==> config.mk <==
export PLATFORM = ihp-sg13g2
export DESIGN_NAME = shift_arbiter
export DESIGN_NICKNAME = d
export VERILOG_FILES = /design/src/rtl/shift_arbiter.sv
export SDC_FILE = /design/constraint.sdc
export NUM_CORES = 1
export LEC_CHECK = 0
export ABC_CLOCK_PERIOD_IN_PS = 2300
export BUFFER_PORTS_ARGS = -buffer_cell sg13g2_buf_2
export CAP_MARGIN = 20
export CORE_ASPECT_RATIO = 0.7
export CORE_MARGIN = 17
export CORE_UTILIZATION = 40
export DETAILED_ROUTE_END_ITERATION = 8
export GPL_ROUTABILITY_DRIVEN = 0
export GPL_TIMING_DRIVEN = 0
export PLACE_DENSITY = 0.68
export SETUP_SLACK_MARGIN = 0.4
export SYNTH_ARGS = -nofsm -noshare
export SYNTH_HDL_FRONTEND = slang
export SYNTH_SLANG_ARGS = --single-unit
export TNS_END_PERCENT = 20
==> constraint.sdc <==
create_clock -name CLK -period 2.3 [get_ports CLK]
set_input_delay 0.115 -clock CLK [delete_from_list [all_inputs] [get_ports CLK]]
set_output_delay 0.115 -clock CLK [all_outputs]
set_load 0.02 [all_outputs]
==> src/rtl/shift_arbiter.sv <==
// Two-requester round-robin front end sharing one 32-bit logical shifter.
// Each operation is grant -> shift -> hold result until the consumer takes it.
module shift32 (
    input  logic [31:0] d,
    input  logic [31:0] s,
    input  logic        lnr,
    output logic [31:0] y
);
    always_comb begin
        y = '0;
        // any amount with upper bits set is a full shift-out
        if (s[31:5] == 27'd0) begin
            y = lnr ? (d << s[4:0]) : (d >> s[4:0]);
        end
    end
endmodule

// state | meaning
// IDLE  | accepting requests; READY may be asserted for the granted requester
// SHIFT | operands captured; shifter output is loaded into the result register
// DONE  | result held on RES_* until RES_READY
module shift_arbiter #(
    parameter int CNT_WIDTH = 16
) (
    input  logic                 CLK,
    input  logic                 RST,
    input  logic                 REQ0_VALID,
    input  logic                 REQ1_VALID,
    output logic                 REQ0_READY,
    output logic                 REQ1_READY,
    input  logic [31:0]          REQ0_D,
    input  logic [31:0]          REQ1_D,
    input  logic [31:0]          REQ0_S,
    input  logic [31:0]          REQ1_S,
    input  logic                 REQ0_LNR,
    input  logic                 REQ1_LNR,
    output logic                 RES_VALID,
    input  logic                 RES_READY,
    output logic [31:0]          RES_Y,
    output logic                 RES_ID,
    output logic                 BUSY,
    output logic [CNT_WIDTH-1:0] OP_COUNT
);
    typedef enum logic [1:0] {
        S_IDLE  = 2'd0,
        S_SHIFT = 2'd1,
        S_DONE  = 2'd2
    } state_t;

    state_t                 state_q, state_d;
    logic [31:0]            op_d_q, op_d_d;
    logic [31:0]            op_s_q, op_s_d;
    logic                   op_lnr_q, op_lnr_d;
    logic                   op_id_q, op_id_d;
    logic                   last_id_q, last_id_d;
    logic                   res_valid_q, res_valid_d;
    logic [31:0]            res_y_q, res_y_d;
    logic                   res_id_q, res_id_d;
    logic [CNT_WIDTH-1:0]   cnt_q, cnt_d;
    logic [31:0]            shift_y;
    logic                   gnt0, gnt1;

    shift32 u_shift32 (
        .d   (op_d_q),
        .s   (op_s_q),
        .lnr (op_lnr_q),
        .y   (shift_y)
    );

    // a tie goes to whoever did not win last time
    assign gnt0 = REQ0_VALID && (!REQ1_VALID || last_id_q);
    assign gnt1 = REQ1_VALID && (!REQ0_VALID || !last_id_q);

    always_comb begin
        state_d     = state_q;
        op_d_d      = op_d_q;
        op_s_d      = op_s_q;
        op_lnr_d    = op_lnr_q;
        op_id_d     = op_id_q;
        last_id_d   = last_id_q;
        res_valid_d = res_valid_q;
        res_y_d     = res_y_q;
        res_id_d    = res_id_q;
        cnt_d       = cnt_q;
        REQ0_READY  = 1'b0;
        REQ1_READY  = 1'b0;
        case (state_q)
            S_IDLE: begin
                if (!RST && gnt0) begin
                    REQ0_READY = 1'b1;
                    op_d_d     = REQ0_D;
                    op_s_d     = REQ0_S;
                    op_lnr_d   = REQ0_LNR;
                    op_id_d    = 1'b0;
                    last_id_d  = 1'b0;
                    state_d    = S_SHIFT;
                end else if (!RST && gnt1) begin
                    REQ1_READY = 1'b1;
                    op_d_d     = REQ1_D;
                    op_s_d     = REQ1_S;
                    op_lnr_d   = REQ1_LNR;
                    op_id_d    = 1'b1;
                    last_id_d  = 1'b1;
                    state_d    = S_SHIFT;
                end
            end
            S_SHIFT: begin
                res_y_d     = shift_y;
                res_id_d    = op_id_q;
                res_valid_d = 1'b1;
                state_d     = S_DONE;
            end
            S_DONE: begin
                if (RES_READY) begin
                    res_valid_d = 1'b0;
                    cnt_d       = cnt_q + {{(CNT_WIDTH-1){1'b0}}, 1'b1};
                    state_d     = S_IDLE;
                end
            end
            default: state_d = S_IDLE;
        endcase
    end

    always_ff @(posedge CLK) begin
        if (RST) begin
            state_q     <= S_IDLE;
            op_d_q      <= '0;
            op_s_q      <= '0;
            op_lnr_q    <= 1'b0;
            op_id_q     <= 1'b0;
            last_id_q   <= 1'b1;
            res_valid_q <= 1'b0;
            res_y_q     <= '0;
            res_id_q    <= 1'b0;
            cnt_q       <= '0;
        end else begin
            state_q     <= state_d;
            op_d_q      <= op_d_d;
            op_s_q      <= op_s_d;
            op_lnr_q    <= op_lnr_d;
            op_id_q     <= op_id_d;
            last_id_q   <= last_id_d;
            res_valid_q <= res_valid_d;
            res_y_q     <= res_y_d;
            res_id_q    <= res_id_d;
            cnt_q       <= cnt_d;
        end
    end

    assign RES_VALID = res_valid_q;
    assign RES_Y     = res_y_q;
    assign RES_ID    = res_id_q;
    assign BUSY      = (state_q != S_IDLE);
    assign OP_COUNT  = cnt_q;
endmodule
==> ihp-sg13g2_excerpts/config.mk <==
# Some lines of ihp-sg13g2/config.mk
# The design's config.mk overrides what is set with ?=.
export DONT_USE_CELLS += \
sg13g2_lgcp_1 \
sg13g2_sighold \
sg13g2_slgcp_1 \
sg13g2_dfrbp_2
export IO_PLACER_V ?= Metal2
export IO_PLACER_H ?= Metal3
export MIN_ROUTING_LAYER    ?= Metal2
export MAX_ROUTING_LAYER    ?= Metal5
==> ihp-sg13g2_excerpts/tech.lef <==
# Some lines of ihp-sg13g2/lef/sg13g2_tech.lef
LAYER Metal2
  TYPE ROUTING ;
  DIRECTION VERTICAL ;
  PITCH 0.48 ;
  WIDTH 0.20 ;
END Metal2
LAYER Metal3
  TYPE ROUTING ;
  DIRECTION HORIZONTAL ;
  PITCH 0.42 ;
  WIDTH 0.20 ;
END Metal3
LAYER Metal4
  TYPE ROUTING ;
  DIRECTION VERTICAL ;
  PITCH 0.48 ;
  WIDTH 0.20 ;
END Metal4
LAYER Metal5
  TYPE ROUTING ;
  DIRECTION HORIZONTAL ;
  PITCH 0.42 ;
  WIDTH 0.20 ;
END Metal5
# Some lines of ihp-sg13g2/lef/sg13g2_stdcell.lef
SITE CoreSite
  CLASS CORE ;
  SIZE 0.48 BY 3.78 ;
END CoreSite
==> ihp-sg13g2_excerpts/setRC.tcl <==
# Some lines of ihp-sg13g2/setRC.tcl
# Resistance in kohm and capacitance in pF, per um of wire. Final timing uses extracted values instead.
set_layer_rc -layer Metal2 -resistance 2.53519E-03 -capacitance 1.69121E-04
set_layer_rc -layer Metal3 -resistance 1.54329E-03 -capacitance 1.82832E-04
set_layer_rc -layer Metal4 -resistance 6.31424E-04 -capacitance 1.66454E-04
set_layer_rc -layer Metal5 -resistance 6.84051E-04 -capacitance 8.57431E-05
set_wire_rc -signal -resistance 2.07259E-03 -capacitance 1.73072E-04
set_wire_rc -clock -resistance 2.48603E-03 -capacitance 1.44812E-04
==> ihp-sg13g2_excerpts/cells.lib <==
/* Excerpt of the cell library that the flow read, with its values unchanged. It holds, for a
   selection of cell families, the type with the most instances after synthesis (run 1). Some cells
   of the worst setup path after layout (run 1) are included. Some of that path's arcs have their
   delay table, with only the index points near the path's slews and loads. Where several tables fit
   an arc's edges, the slowest sets its delay; tables that set no delay on this path are left out.
   Everything else is left out. */
/* ihp-sg13g2/lib/sg13g2_stdcell_typ_1p20V_25C.lib */
library (sg13g2_stdcell_typ_1p20V_25C) {
  delay_model : table_lookup;
  capacitive_load_unit (1,pf);
  leakage_power_unit : "1pW";
  time_unit : "1ns";
  voltage_unit : "1V";
  input_threshold_pct_fall : 50;
  input_threshold_pct_rise : 50;
  nom_temperature : 25;
  nom_voltage : 1.2;
  output_threshold_pct_fall : 50;
  output_threshold_pct_rise : 50;
  slew_lower_threshold_pct_fall : 20;
  slew_lower_threshold_pct_rise : 20;
  slew_upper_threshold_pct_fall : 80;
  slew_upper_threshold_pct_rise : 80;
  operating_conditions (sg13g2_stdcell_typ_1p20V_25C) {
    process : 1;
    temperature : 25;
    voltage : 1.2;
  }
  lu_table_template (TIMING_DELAY_7x7ds1) {
    variable_1 : input_net_transition;
    variable_2 : total_output_net_capacitance;
  }
  cell (sg13g2_a21o_1) {
    area : 12.7008;
    pin (X) {
      direction : "output";
      function : "((A1*A2)+B1)";
      max_capacitance : 0.3;
      timing () {
        related_pin : "B1";
        timing_sense : positive_unate;
        timing_type : combinational;
        when : "(A1 * !A2)";
        cell_fall (TIMING_DELAY_7x7ds1) {
          index_1 ("0.0186, 0.0966");
          index_2 ("0.001, 0.0234, 0.039");
          values ( \
            "0.0901402, 0.154753, 0.190701", \
            "0.12255, 0.187535, 0.223801" \
          );
        }
      }
    }
    pin (A1) {
      direction : "input";
      capacitance : 0.00271758;
    }
    pin (A2) {
      direction : "input";
      capacitance : 0.00280734;
    }
    pin (B1) {
      direction : "input";
      capacitance : 0.00263163;
    }
  }
  cell (sg13g2_buf_2) {
    area : 9.072;
    pin (X) {
      direction : "output";
      function : "A";
      max_capacitance : 0.6;
      timing () {
        related_pin : "A";
        timing_sense : positive_unate;
        timing_type : combinational;
        cell_rise (TIMING_DELAY_7x7ds1) {
          index_1 ("0.0186, 0.0966, 0.174");
          index_2 ("0.001, 0.0468, 0.078, 0.1296");
          values ( \
            "0.0560683, 0.126202, 0.169967, 0.241918", \
            "0.0935084, 0.164723, 0.20844, 0.280341", \
            "0.117733, 0.190429, 0.234213, 0.306203" \
          );
        }
      }
    }
    pin (A) {
      direction : "input";
      capacitance : 0.00261926;
    }
  }
  cell (sg13g2_buf_4) {
    area : 14.5152;
    pin (X) {
      direction : "output";
      function : "A";
      max_capacitance : 1.2;
      timing () {
        related_pin : "A";
        timing_sense : positive_unate;
        timing_type : combinational;
        cell_rise (TIMING_DELAY_7x7ds1) {
          index_1 ("0.0186, 0.0966, 0.174");
          index_2 ("0.001, 0.0936, 0.156");
          values ( \
            "0.0708627, 0.146472, 0.190494", \
            "0.112562, 0.189354, 0.233147", \
            "0.142069, 0.221334, 0.264958" \
          );
        }
      }
    }
    pin (A) {
      direction : "input";
      capacitance : 0.00370215;
    }
  }
  cell (sg13g2_dfrbpq_1) {
    area : 48.9888;
    cell_leakage_power : 510.516;
    pin (Q) {
      direction : "output";
      function : "IQ";
      max_capacitance : 0.3;
      timing () {
        related_pin : "CLK";
        timing_sense : non_unate;
        timing_type : rising_edge;
        cell_rise (TIMING_DELAY_7x7ds1) {
          index_1 ("0.0186, 0.0966");
          index_2 ("0.001, 0.0234");
          values ( \
            "0.156312, 0.221556", \
            "0.193883, 0.259702" \
          );
        }
      }
    }
    pin (CLK) {
      direction : "input";
      capacitance : 0.00276968;
    }
    pin (D) {
      direction : "input";
      capacitance : 0.00141962;
    }
    pin (RESET_B) {
      direction : "input";
      capacitance : 0.00508666;
    }
    ff (IQ,IQN) {
      clear : "RESET_B'";
      clocked_on : "CLK";
      next_state : "D";
    }
  }
  cell (sg13g2_mux2_1) {
    area : 18.144;
    cell_leakage_power : 246.339;
    pin (X) {
      direction : "output";
      function : "(!S*A0)+(S*A1)";
      max_capacitance : 0.3;
      timing () {
        related_pin : "S";
        timing_sense : negative_unate;
        timing_type : combinational;
        when : "(A0 * !A1)";
        cell_fall (TIMING_DELAY_7x7ds1) {
          index_1 ("0.0966, 0.174");
          index_2 ("0.001, 0.0234");
          values ( \
            "0.171992, 0.237997", \
            "0.193266, 0.259153" \
          );
        }
      }
    }
    pin (A0) {
      direction : "input";
      capacitance : 0.00278055;
    }
    pin (A1) {
      direction : "input";
      capacitance : 0.00288461;
    }
    pin (S) {
      direction : "input";
      capacitance : 0.00505031;
    }
  }
  cell (sg13g2_nand2_1) {
    area : 7.2576;
    cell_leakage_power : 81.2456;
    pin (Y) {
      direction : "output";
      function : "!(A*B)";
      max_capacitance : 0.3;
    }
    pin (A) {
      direction : "input";
      capacitance : 0.00288593;
    }
    pin (B) {
      direction : "input";
      capacitance : 0.00297812;
    }
  }
  cell (sg13g2_nor2_1) {
    area : 7.2576;
    cell_leakage_power : 82.9235;
    pin (Y) {
      direction : "output";
      function : "!(A+B)";
      max_capacitance : 0.3;
    }
    pin (A) {
      direction : "input";
      capacitance : 0.00304068;
    }
    pin (B) {
      direction : "input";
      capacitance : 0.00291906;
    }
  }
}
; The excerpt's cells in the synthesized netlist (run 1)
[synth_cell_usage]
columns = cell, count, total_area_um2
row1 = mux2_1, 202, 3665.1
row2 = nor2_1, 184, 1335.4
row3 = dfrbpq_1, 119, 5829.7
row4 = nand2_1, 88, 638.7
row5 = buf_2, 42, 381.0
row6 = buf_4, 23, 333.8
row7 = a21o_1, 8, 101.6
row8 = other types (31), 523, 6370.5
row9 = all cells, 1189, 18655.8

; Slew, load and delay along the final worst setup path (run 1)
; Loads are pin plus wire capacitance. Wire resistance can move a delay away from a plain table lookup.
[layout_path_start]
kind = register to register
launch_clock_arrival_ns = 0.3739
[layout_path_arcs]
columns = cell, arc, edge_in_out, wire_delay_in_ns, input_transition_ns, output_load_pF, arc_delay_ns, out_arrival_ns
row1 = dfrbpq_1, CLK -> Q, rise -> rise, 0.0000, 0.0281, 0.0068, 0.1776, 0.5515
row2 = buf_4, A -> X, rise -> rise, 0.0001, 0.0378, 0.0615, 0.1301, 0.6817
row3 = buf_8, A -> X, rise -> rise, 0.0006, 0.0761, 0.0310, 0.0953, 0.7777
row4 = buf_4, A -> X, rise -> rise, 0.0006, 0.0305, 0.0868, 0.1465, 0.9248
row5 = buf_8, A -> X, rise -> rise, 0.0005, 0.1010, 0.0354, 0.1085, 1.0338
row6 = buf_4, A -> X, rise -> rise, 0.0003, 0.0335, 0.1025, 0.1585, 1.1926
row7 = buf_2, A -> X, rise -> rise, 0.0007, 0.1136, 0.0308, 0.1447, 1.3380
row8 = buf_2, A -> X, rise -> rise, 0.0004, 0.0738, 0.0686, 0.1825, 1.5209
row9 = mux2_1, S -> X, rise -> fall, 0.0015, 0.1456, 0.0175, 0.2338, 1.7562
row10 = a22oi_1, B1 -> Y, fall -> rise, 0.0005, 0.0782, 0.0178, 0.1825, 1.9391
row11 = a21oi_1, A2 -> Y, rise -> fall, 0.0004, 0.1878, 0.0088, 0.1353, 2.0748
row12 = a21o_1, B1 -> X, fall -> fall, 0.0002, 0.0859, 0.0020, 0.1211, 2.1961
[layout_capture]
arrival_time_ns = 2.1961
t_required_ns = 2.5521
setup_slack_ns = 0.3560

==> metrics.csv, run 1 <==
stage,metric,value,unit
finish,drive_gt1_share,21.9,%
detailed_routing,antenna_left,0,
synth,synth-warning-count,1,
place,post-dp-hpwl,49000,um
synth,synth_cell_types,38,
critical_path,crit_top_cell,buf_4,
sta,setup_viol,0,
floorplanning,die_h,215,um
place,port_buffers,186,
pwr,switchingPower,2.20,mW
pwr,power_frac_seq,36.3,%
detailed_routing,routedWlPerCell,36.1,um
sta,setup_ws,0.356,ns
critical_path,critPathKind,flip-flop to flip-flop,
detailed_routing,wl_metal4,5020,um
grt,grt_pass1_vias,11500,
sta,slew_viol_final,0,
pwr,powerDensity,347,nW/um^2
grt,grt_pass1_wl,86600,um
critical_path,max_stage_delay,0.23,ns
critical_path,worstSetupEndpoint,RES_Y[31],
floorplanning,nWellTaps,0,
detailed_routing,wl_metal3,28800,um
sta,drv_fanout,1,
clocking,cts.sink_count,119,
grt,grt_max_degree,17,
synth,yosys.area.top_type,dfrbpq_1,
critical_path,path_buf_inv,7,
critical_path,crit_start,op_s_q[0],
sta,fin_crit,1.94,ns
critical_path,end_kind,flip-flop,
detailed_routing,drt_iter0_drc,1214,
min_path,hp-start,REQ0_S[31],
outcome,violations,max-fanout violations,
floorplanning,io_pins,188,
critical_path,crit_fanout,8,
detailed_routing,finalWirelength,60500,um
synth,synth-seq-cells,119,
clocking,cts_tree,built,
sta,rsz0062_at_grt,true,
finish,final_nets,1806,
sta,final.period_utilization,84.5,%
synth,postSynthAreaPerCell,15.7,sq um
floorplanning,core,45800,sq um
synth,netlist_instances,1189,
pwr,p_comb_share,28.6,%
critical_path,slowest_stage,mux2_1,
grt,grt_remaining_overflow,0,
critical_path,worst_ep_arrival_time,2.20,ns
min_path,hold_path.class,primary input to flip-flop,
finish,n_antenna_cell,0,
critical_path,path_depth,11,
critical_path,reg2reg_depth,11,
detailed_routing,firstDrtPassIters,5,
clocking,cts.htree.levels,5,
critical_path,cp_top_family,buffers and inverters,
pwr,clkPwrFrac,35.1,%
sta,timing.hold.ws,0.0316,ns
sta,fmax,514,MHz
detailed_routing,routed_via_density,6.69,
sta,final-hold-violation-count,0,
critical_path,cp-start-kind,flip-flop,
clocking,cts_max_path_buffers,3,
clocking,cts_inserted_buffers,49,
grt,grt_use_total,12.4,%
critical_path,path_cells,buf_4 -> buf_8 -> buf_4 -> buf_8 -> buf_4 -> buf_2 -> buf_2 -> mux2_1 -> a22oi_1 -> a21oi_1 -> a21o_1,
critical_path,cp.required,2.55,ns
sta,fin_skew,0.00811,ns
floorplanning,die_x,292,um
detailed_routing,metal2_length,23800,um
critical_path,timing.rr.end,RES_Y[31],
clocking,clkTransAtPathRegs,0.03,ns
sta,slew_headroom,85.2,%
pwr,netSwitchingFraction,26.5,%
detailed_routing,drc_errors,0,
critical_path,r2r_slack,0.36,ns
run,cap_violations,0,
synth,ys.flop_type,dfrbpq_1,
pwr,leakagePower,1510,nW
place,place_ws,-0.440,ns
finish,fin_cells,1678,
place,place_inst,1608,
clocking,clk_latency,0.37,ns
synth,synth_area,18700,sq um
clocking,clockRootBuffer,buf_8,
synth,seq_area_frac_synth,31.2,%
grt,antenna_found_initial,0,
outcome,status,"complete, but fails checks",
finish,syn_to_final_growth,28.4,%
floorplanning,die-area,62700,sq um
pwr,p_int,6.11,mW
critical_path,timing.rr.start,op_s_q[0],
synth,synthTopCellsByArea,"dfrbpq_1, mux2_1, mux4_1",
floorplanning,rows,47,
detailed_routing,vias,11200,
synth,synth_top_area_share,31.2,%
pwr,vdd_drop_max,5.99,mV
floorplanning,initial_utilization,40.7,%
sta,tightest_slew,0.372,ns
registers in the layout, indices dropped and copies added, names as in the netlist:
name and flops:
RES_ID 1, RES_Y 32, op_s_q 32, RES_VALID 1, op_d_q 32, OP_COUNT 16
op_id_q 1, last_id_q 1, op_lnr_q 1, state_q 2
cell usage in the layout, fill, tap and decap left out, types with 27 or more instances in the layout:
master | Yosys | routed
buf_4 | 23 | 39
inv_1 | 18 | 27
a21oi_1 | 39 | 37
mux2_1 | 202 | 202
o21ai_1 | 40 | 40
tiehi | 1 | 119
nor3_1 | 80 | 80
dfrbpq_1 | 119 | 119
buf_8 | 3 | 43
nor2_1 | 184 | 184
nand2_1 | 88 | 87
a221oi_1 | 38 | 38
a22oi_1 | 44 | 44
buf_2 | 42 | 244
buf_1 | 63 | 150
mux4_1 | 39 | 39
logic make-up after synthesis:
kind of cell | count (synthesis) | synth area share (%)
AOI/OAI and AO/OA | 171 | 10.1
xor gates and xnor gates | 16 | 1.24
buffers and inverters | 158 | 8.15
DFF | 119 | 31.2
muxes | 242 | 27.7
other | 1 | 0.0389
and+or+nand+nor | 482 | 21.5
worst reg2reg max path, delay by kind of cell (launching register included):
family | cells | stage delay, ns
AO/OA/AOI/OAI | 3 | 0.44
buffers and inverters | 7 | 0.98
flip-flops | 1 | 0.18
multiplexers | 1 | 0.24
worst min path at each step:
stage / end / slack, ns / cells past startpoint
3_5_place_dp: RES_Y[2] / 0.28 / 2
4_1_cts: op_s_q[28] / 0.01 / 4
5_1_grt: op_s_q[28] / 0.008 / 4
2_1_floorplan: state_q[1] / 0.26 / 2
6_report: op_s_q[31] / 0.03 / 4
3_3_place_gp: RES_Y[18] / 0.27 / 2
per-layer routing:
layer | share of wire [%] | track usage (%)
Metal4 | 8.3 | 0.966
Metal3 | 48 | 22.6
Metal2 | 39 | 24.6
Metal5 | 4.9 | 1.54
through the flow:
step	cell area [sq um]	util [%]	TNS, ns	power (mW)
detailed placement	22000	48.1	-5.13	5.24
floorplan	19500	-	0	4.49
CTS	23800	51.9	0	8.21
finish	24000	52.3	0	8.32
global placement	21200	46.3	0	5.07
global route	24000	52.3	0	8.55
synth_stat cells (all sizes together), types with 24 or more instances:
library cell / count
mux2: 203
nor2: 189
buf: 134
dfrbpq: 119
nand2: 88
nor3: 80
a22oi: 44
a21oi: 41
o21ai: 40
mux4: 39
a221oi: 38
and2: 24
inv: 24
nor2b: 24
power groups by stage:
| stage | registers (mW) | clock network (mW) | logic [mW] |
|---|---|---|---|
| floorplan | 3.03 | 0 | 1.46 |
| global placement | 3.04 | 0 | 2.03 |
| detailed placement | 3.04 | 0 | 2.20 |
| CTS | 3.02 | 2.94 | 2.24 |
| global route | 3.03 | 3.06 | 2.47 |
| finish | 3.02 | 2.92 | 2.38 |
what timing repair did:
item                                   4_1_cts  5_1_grt
cloned                                       0        0
setup buffers                                5        3
setup endpoints to repair                   35       34
pin swaps                                    6        7
endpoints found under the hold margin        1        0
hold buffers                                 1        0
resized for setup                           44       25
final cells by class:
class / count / area (sq um)
fillers: 2631 / 21800
multi-input cells: 911 / 11300
flip-flops and latches: 119 / 5830
repair buffers: 313 / 2850
clock buffers: 49 / 1500
plain buffers: 134 / 1410
tie cells: 119 / 864
inverters: 24 / 145
clock inverters: 9 / 49.0
No activity file was read; power rests on OpenSTA's default activity.
==> inputs of run 2 (changes only) <==
--- a/config.mk
+++ b/config.mk
@@ -5,7 +5,7 @@
 export SDC_FILE = /design/constraint.sdc
 export NUM_CORES = 1
 export LEC_CHECK = 0
-export ABC_CLOCK_PERIOD_IN_PS = 2300
+export ABC_CLOCK_PERIOD_IN_PS = 2029
 export BUFFER_PORTS_ARGS = -buffer_cell sg13g2_buf_2
 export CAP_MARGIN = 20
 export CORE_ASPECT_RATIO = 0.7
==> constraint.sdc (replaced) <==
create_clock -name CLK -period 2.03 [get_ports CLK]
set_input_delay 0.1015 -clock CLK [delete_from_list [all_inputs] [get_ports CLK]]
set_output_delay 0.1015 -clock CLK [all_outputs]
set_load 0.02 [all_outputs]
==> metrics.csv, run 2 (synthesized netlist as in run 1, its figures left out) <==
stage,metric,value,unit,change
outcome,status,"complete, but fails checks",,
outcome,violations,max-fanout violations,,
pwr,powerDensity,385,nW/um^2,+11%
place,place_inst,1608,,unchanged
sta,tightest_slew,0.359,ns,-0.0129 ns
detailed_routing,routed_via_density,6.70,,+0.20%
floorplanning,rows,47,,unchanged
critical_path,worst_ep_arrival_time,1.96,ns,-0.24 ns
sta,slew_viol_final,0,,unchanged
critical_path,critPathKind,flip-flop to flip-flop,,
detailed_routing,finalWirelength,62200,um,+2.8%
critical_path,cp-start-kind,flip-flop,,
detailed_routing,drc_errors,0,,unchanged
place,post-dp-hpwl,49000,um,unchanged
clocking,cts_inserted_buffers,49,,unchanged
grt,grt_use_total,12.7,%,+0.26 points
sta,rsz0062_at_grt,true,,
critical_path,cp.required,2.28,ns,-0.27 ns
critical_path,path_buf_inv,5,,-2
sta,setup_viol,0,,unchanged
sta,final-hold-violation-count,0,,unchanged
clocking,cts_tree,built,,
floorplanning,core,45800,sq um,unchanged
critical_path,path_cells,buf_16 -> buf_16 -> buf_16 -> buf_16 -> buf_1 -> mux4_1 -> mux2_1 -> mux2_1 -> a22oi_1 -> a21oi_2 -> a21o_1,,
sta,final.period_utilization,84.0,%,-0.56 points
floorplanning,die_h,215,um,unchanged
detailed_routing,metal2_length,24600,um,+3.5%
critical_path,end_kind,flip-flop,,
finish,drive_gt1_share,24.5,%,+2.7 points
clocking,cts_max_path_buffers,3,,unchanged
grt,grt_pass1_wl,88600,um,+2.2%
pwr,vdd_drop_max,6.62,mV,+11%
clocking,clkTransAtPathRegs,0.03,ns,about the same
detailed_routing,wl_metal4,5720,um,+14%
finish,layout_commonest_cell,buf_2,,
place,port_buffers,186,,unchanged
grt,grt_remaining_overflow,0,,unchanged
detailed_routing,routedWlPerCell,36.3,um,+0.51%
sta,drv_fanout,1,,unchanged
clocking,cts.htree.levels,5,,unchanged
critical_path,max_stage_delay,0.30,ns,+0.07 ns
clocking,cts.sink_count,119,,unchanged
finish,final_nets,1844,,+2.1%
finish,num-fill-cells,2514,,-4.4%
clocking,clockRootBuffer,buf_8,,
finish,n_antenna_cell,0,,unchanged
sta,fin_skew,0.00966,ns,+0.00155 ns
sta,slew_headroom,85.7,%,+0.51 points
detailed_routing,firstDrtPassIters,6,,+1
critical_path,crit_top_cell,buf_16,,
floorplanning,nWellTaps,0,,unchanged
detailed_routing,antenna_left,0,,unchanged
grt,antenna_found_initial,0,,unchanged
sta,fin_crit,1.70,ns,-0.240 ns
grt,grt_pass1_vias,11600,,+0.74%
detailed_routing,drt_iter0_drc,1382,,+14%
critical_path,cp_top_family,multiplexers,,
sta,fmax,587,MHz,+14%
floorplanning,io_pins,188,,unchanged
floorplanning,die_x,292,um,unchanged
detailed_routing,wl_metal3,29200,um,+1.2%
pwr,leakagePower,1480,nW,-2.2%
grt,grt_max_degree,17,,unchanged
run,cap_violations,0,,unchanged
floorplanning,die-area,62700,sq um,unchanged
critical_path,slowest_stage,mux4_1,,
finish,fin_cells,1716,,+2.3%
finish,fin_util,55.0,%,+2.7 points
finish,final_cell_mix,"buf_2, mux2_1, nor2_1",,
clocking,clk_latency,0.38,ns,about the same
finish,syn_to_final_growth,35.0,%,
detailed_routing,vias,11500,,+2.5%
floorplanning,initial_utilization,40.7,%,unchanged
critical_path,crit_fanout,6,,-2
min_path,hold_path.class,primary input to flip-flop,,
run 2: cell count changes in the layout (fill, tap and decap cells not counted), moves of 8 or more:
cell and change:
buf_8 +24, buf_16 +11, dlygate4sd3_1 +9, mux2_1 -8, mux2_2 +8
run 2: path summary, 6_finish.rpt:
kind,from,end,slack [ns],cells after the start
min reg2reg,RES_Y[17],RES_Y[17],0.28,2
max,op_s_q[1],RES_Y[31],0.33,11
min,REQ0_S[31],op_s_q[31],0.02,4
max reg2reg,op_s_q[1],RES_Y[31],0.33,11
run 2: final cells by class:
class | count | area (sq um) | share of cell area, %
clock buffer | 49 | 1500 | 5.97
timing repair buffer | 351 | 3850 | 15.3
inverter | 24 | 145 | 0.576
sequential | 119 | 5840 | 23.2
multi-input combinational | 911 | 11400 | 45.2
clock inverter | 9 | 49.0 | 0.194
tie | 119 | 864 | 3.43
buffer | 134 | 1570 | 6.23
run 2: layer usage:
| metal | share of wire, % | GRT usage, % |
|---|---|---|
| Metal5 | 4.4 | 1.14 |
| Metal4 | 9.2 | 0.945 |
| Metal3 | 47 | 22.8 |
| Metal2 | 40 | 26.1 |
run 2: what timing repair did:
action / CTS / global route
setup buffers: 14 / 23
pin swaps: 14 / 19
gates resized for setup: 130 / 58
endpoints found under the hold margin: 5 / 1
endpoints found under the setup margin: 74 / 73
hold buffers: 9 / 1
run 2: worst reg2reg max path: cells and delay by family (launching register included):
family                 cells  stage delay, ns
muxes                      3            0.61
DFF                        1            0.20
AOI/OAI and AO/OA          3            0.41
buffers and inverters      5            0.38
run 2: stage by stage:
| step | setup TNS [ns] | power (mW) | setup WS [ns] | cell area [sq um] | hold WS (ns) |
|---|---|---|---|---|---|
| after floorplan | 0 | 5.09 | 0.738 | 19500 | 0.248 |
| after global placement | 0 | 5.75 | 0.426 | 21200 | 0.273 |
| after detailed placement | -14.06 | 5.93 | -0.710 | 22000 | 0.277 |
| after CTS | 0 | 9.45 | 0.346 | 24600 | 0.00111 |
| after global routing | 0 | 9.97 | 0.267 | 25200 | -0.000152 |
| final | 0 | 9.70 | 0.326 | 25200 | 0.0180 |
run 2: report_power, final:
group	internal, mW	switching, mW
clock network	2.35	0.967
logic	1.40	1.56
registers	3.38	0.0465
total	7.13	2.57
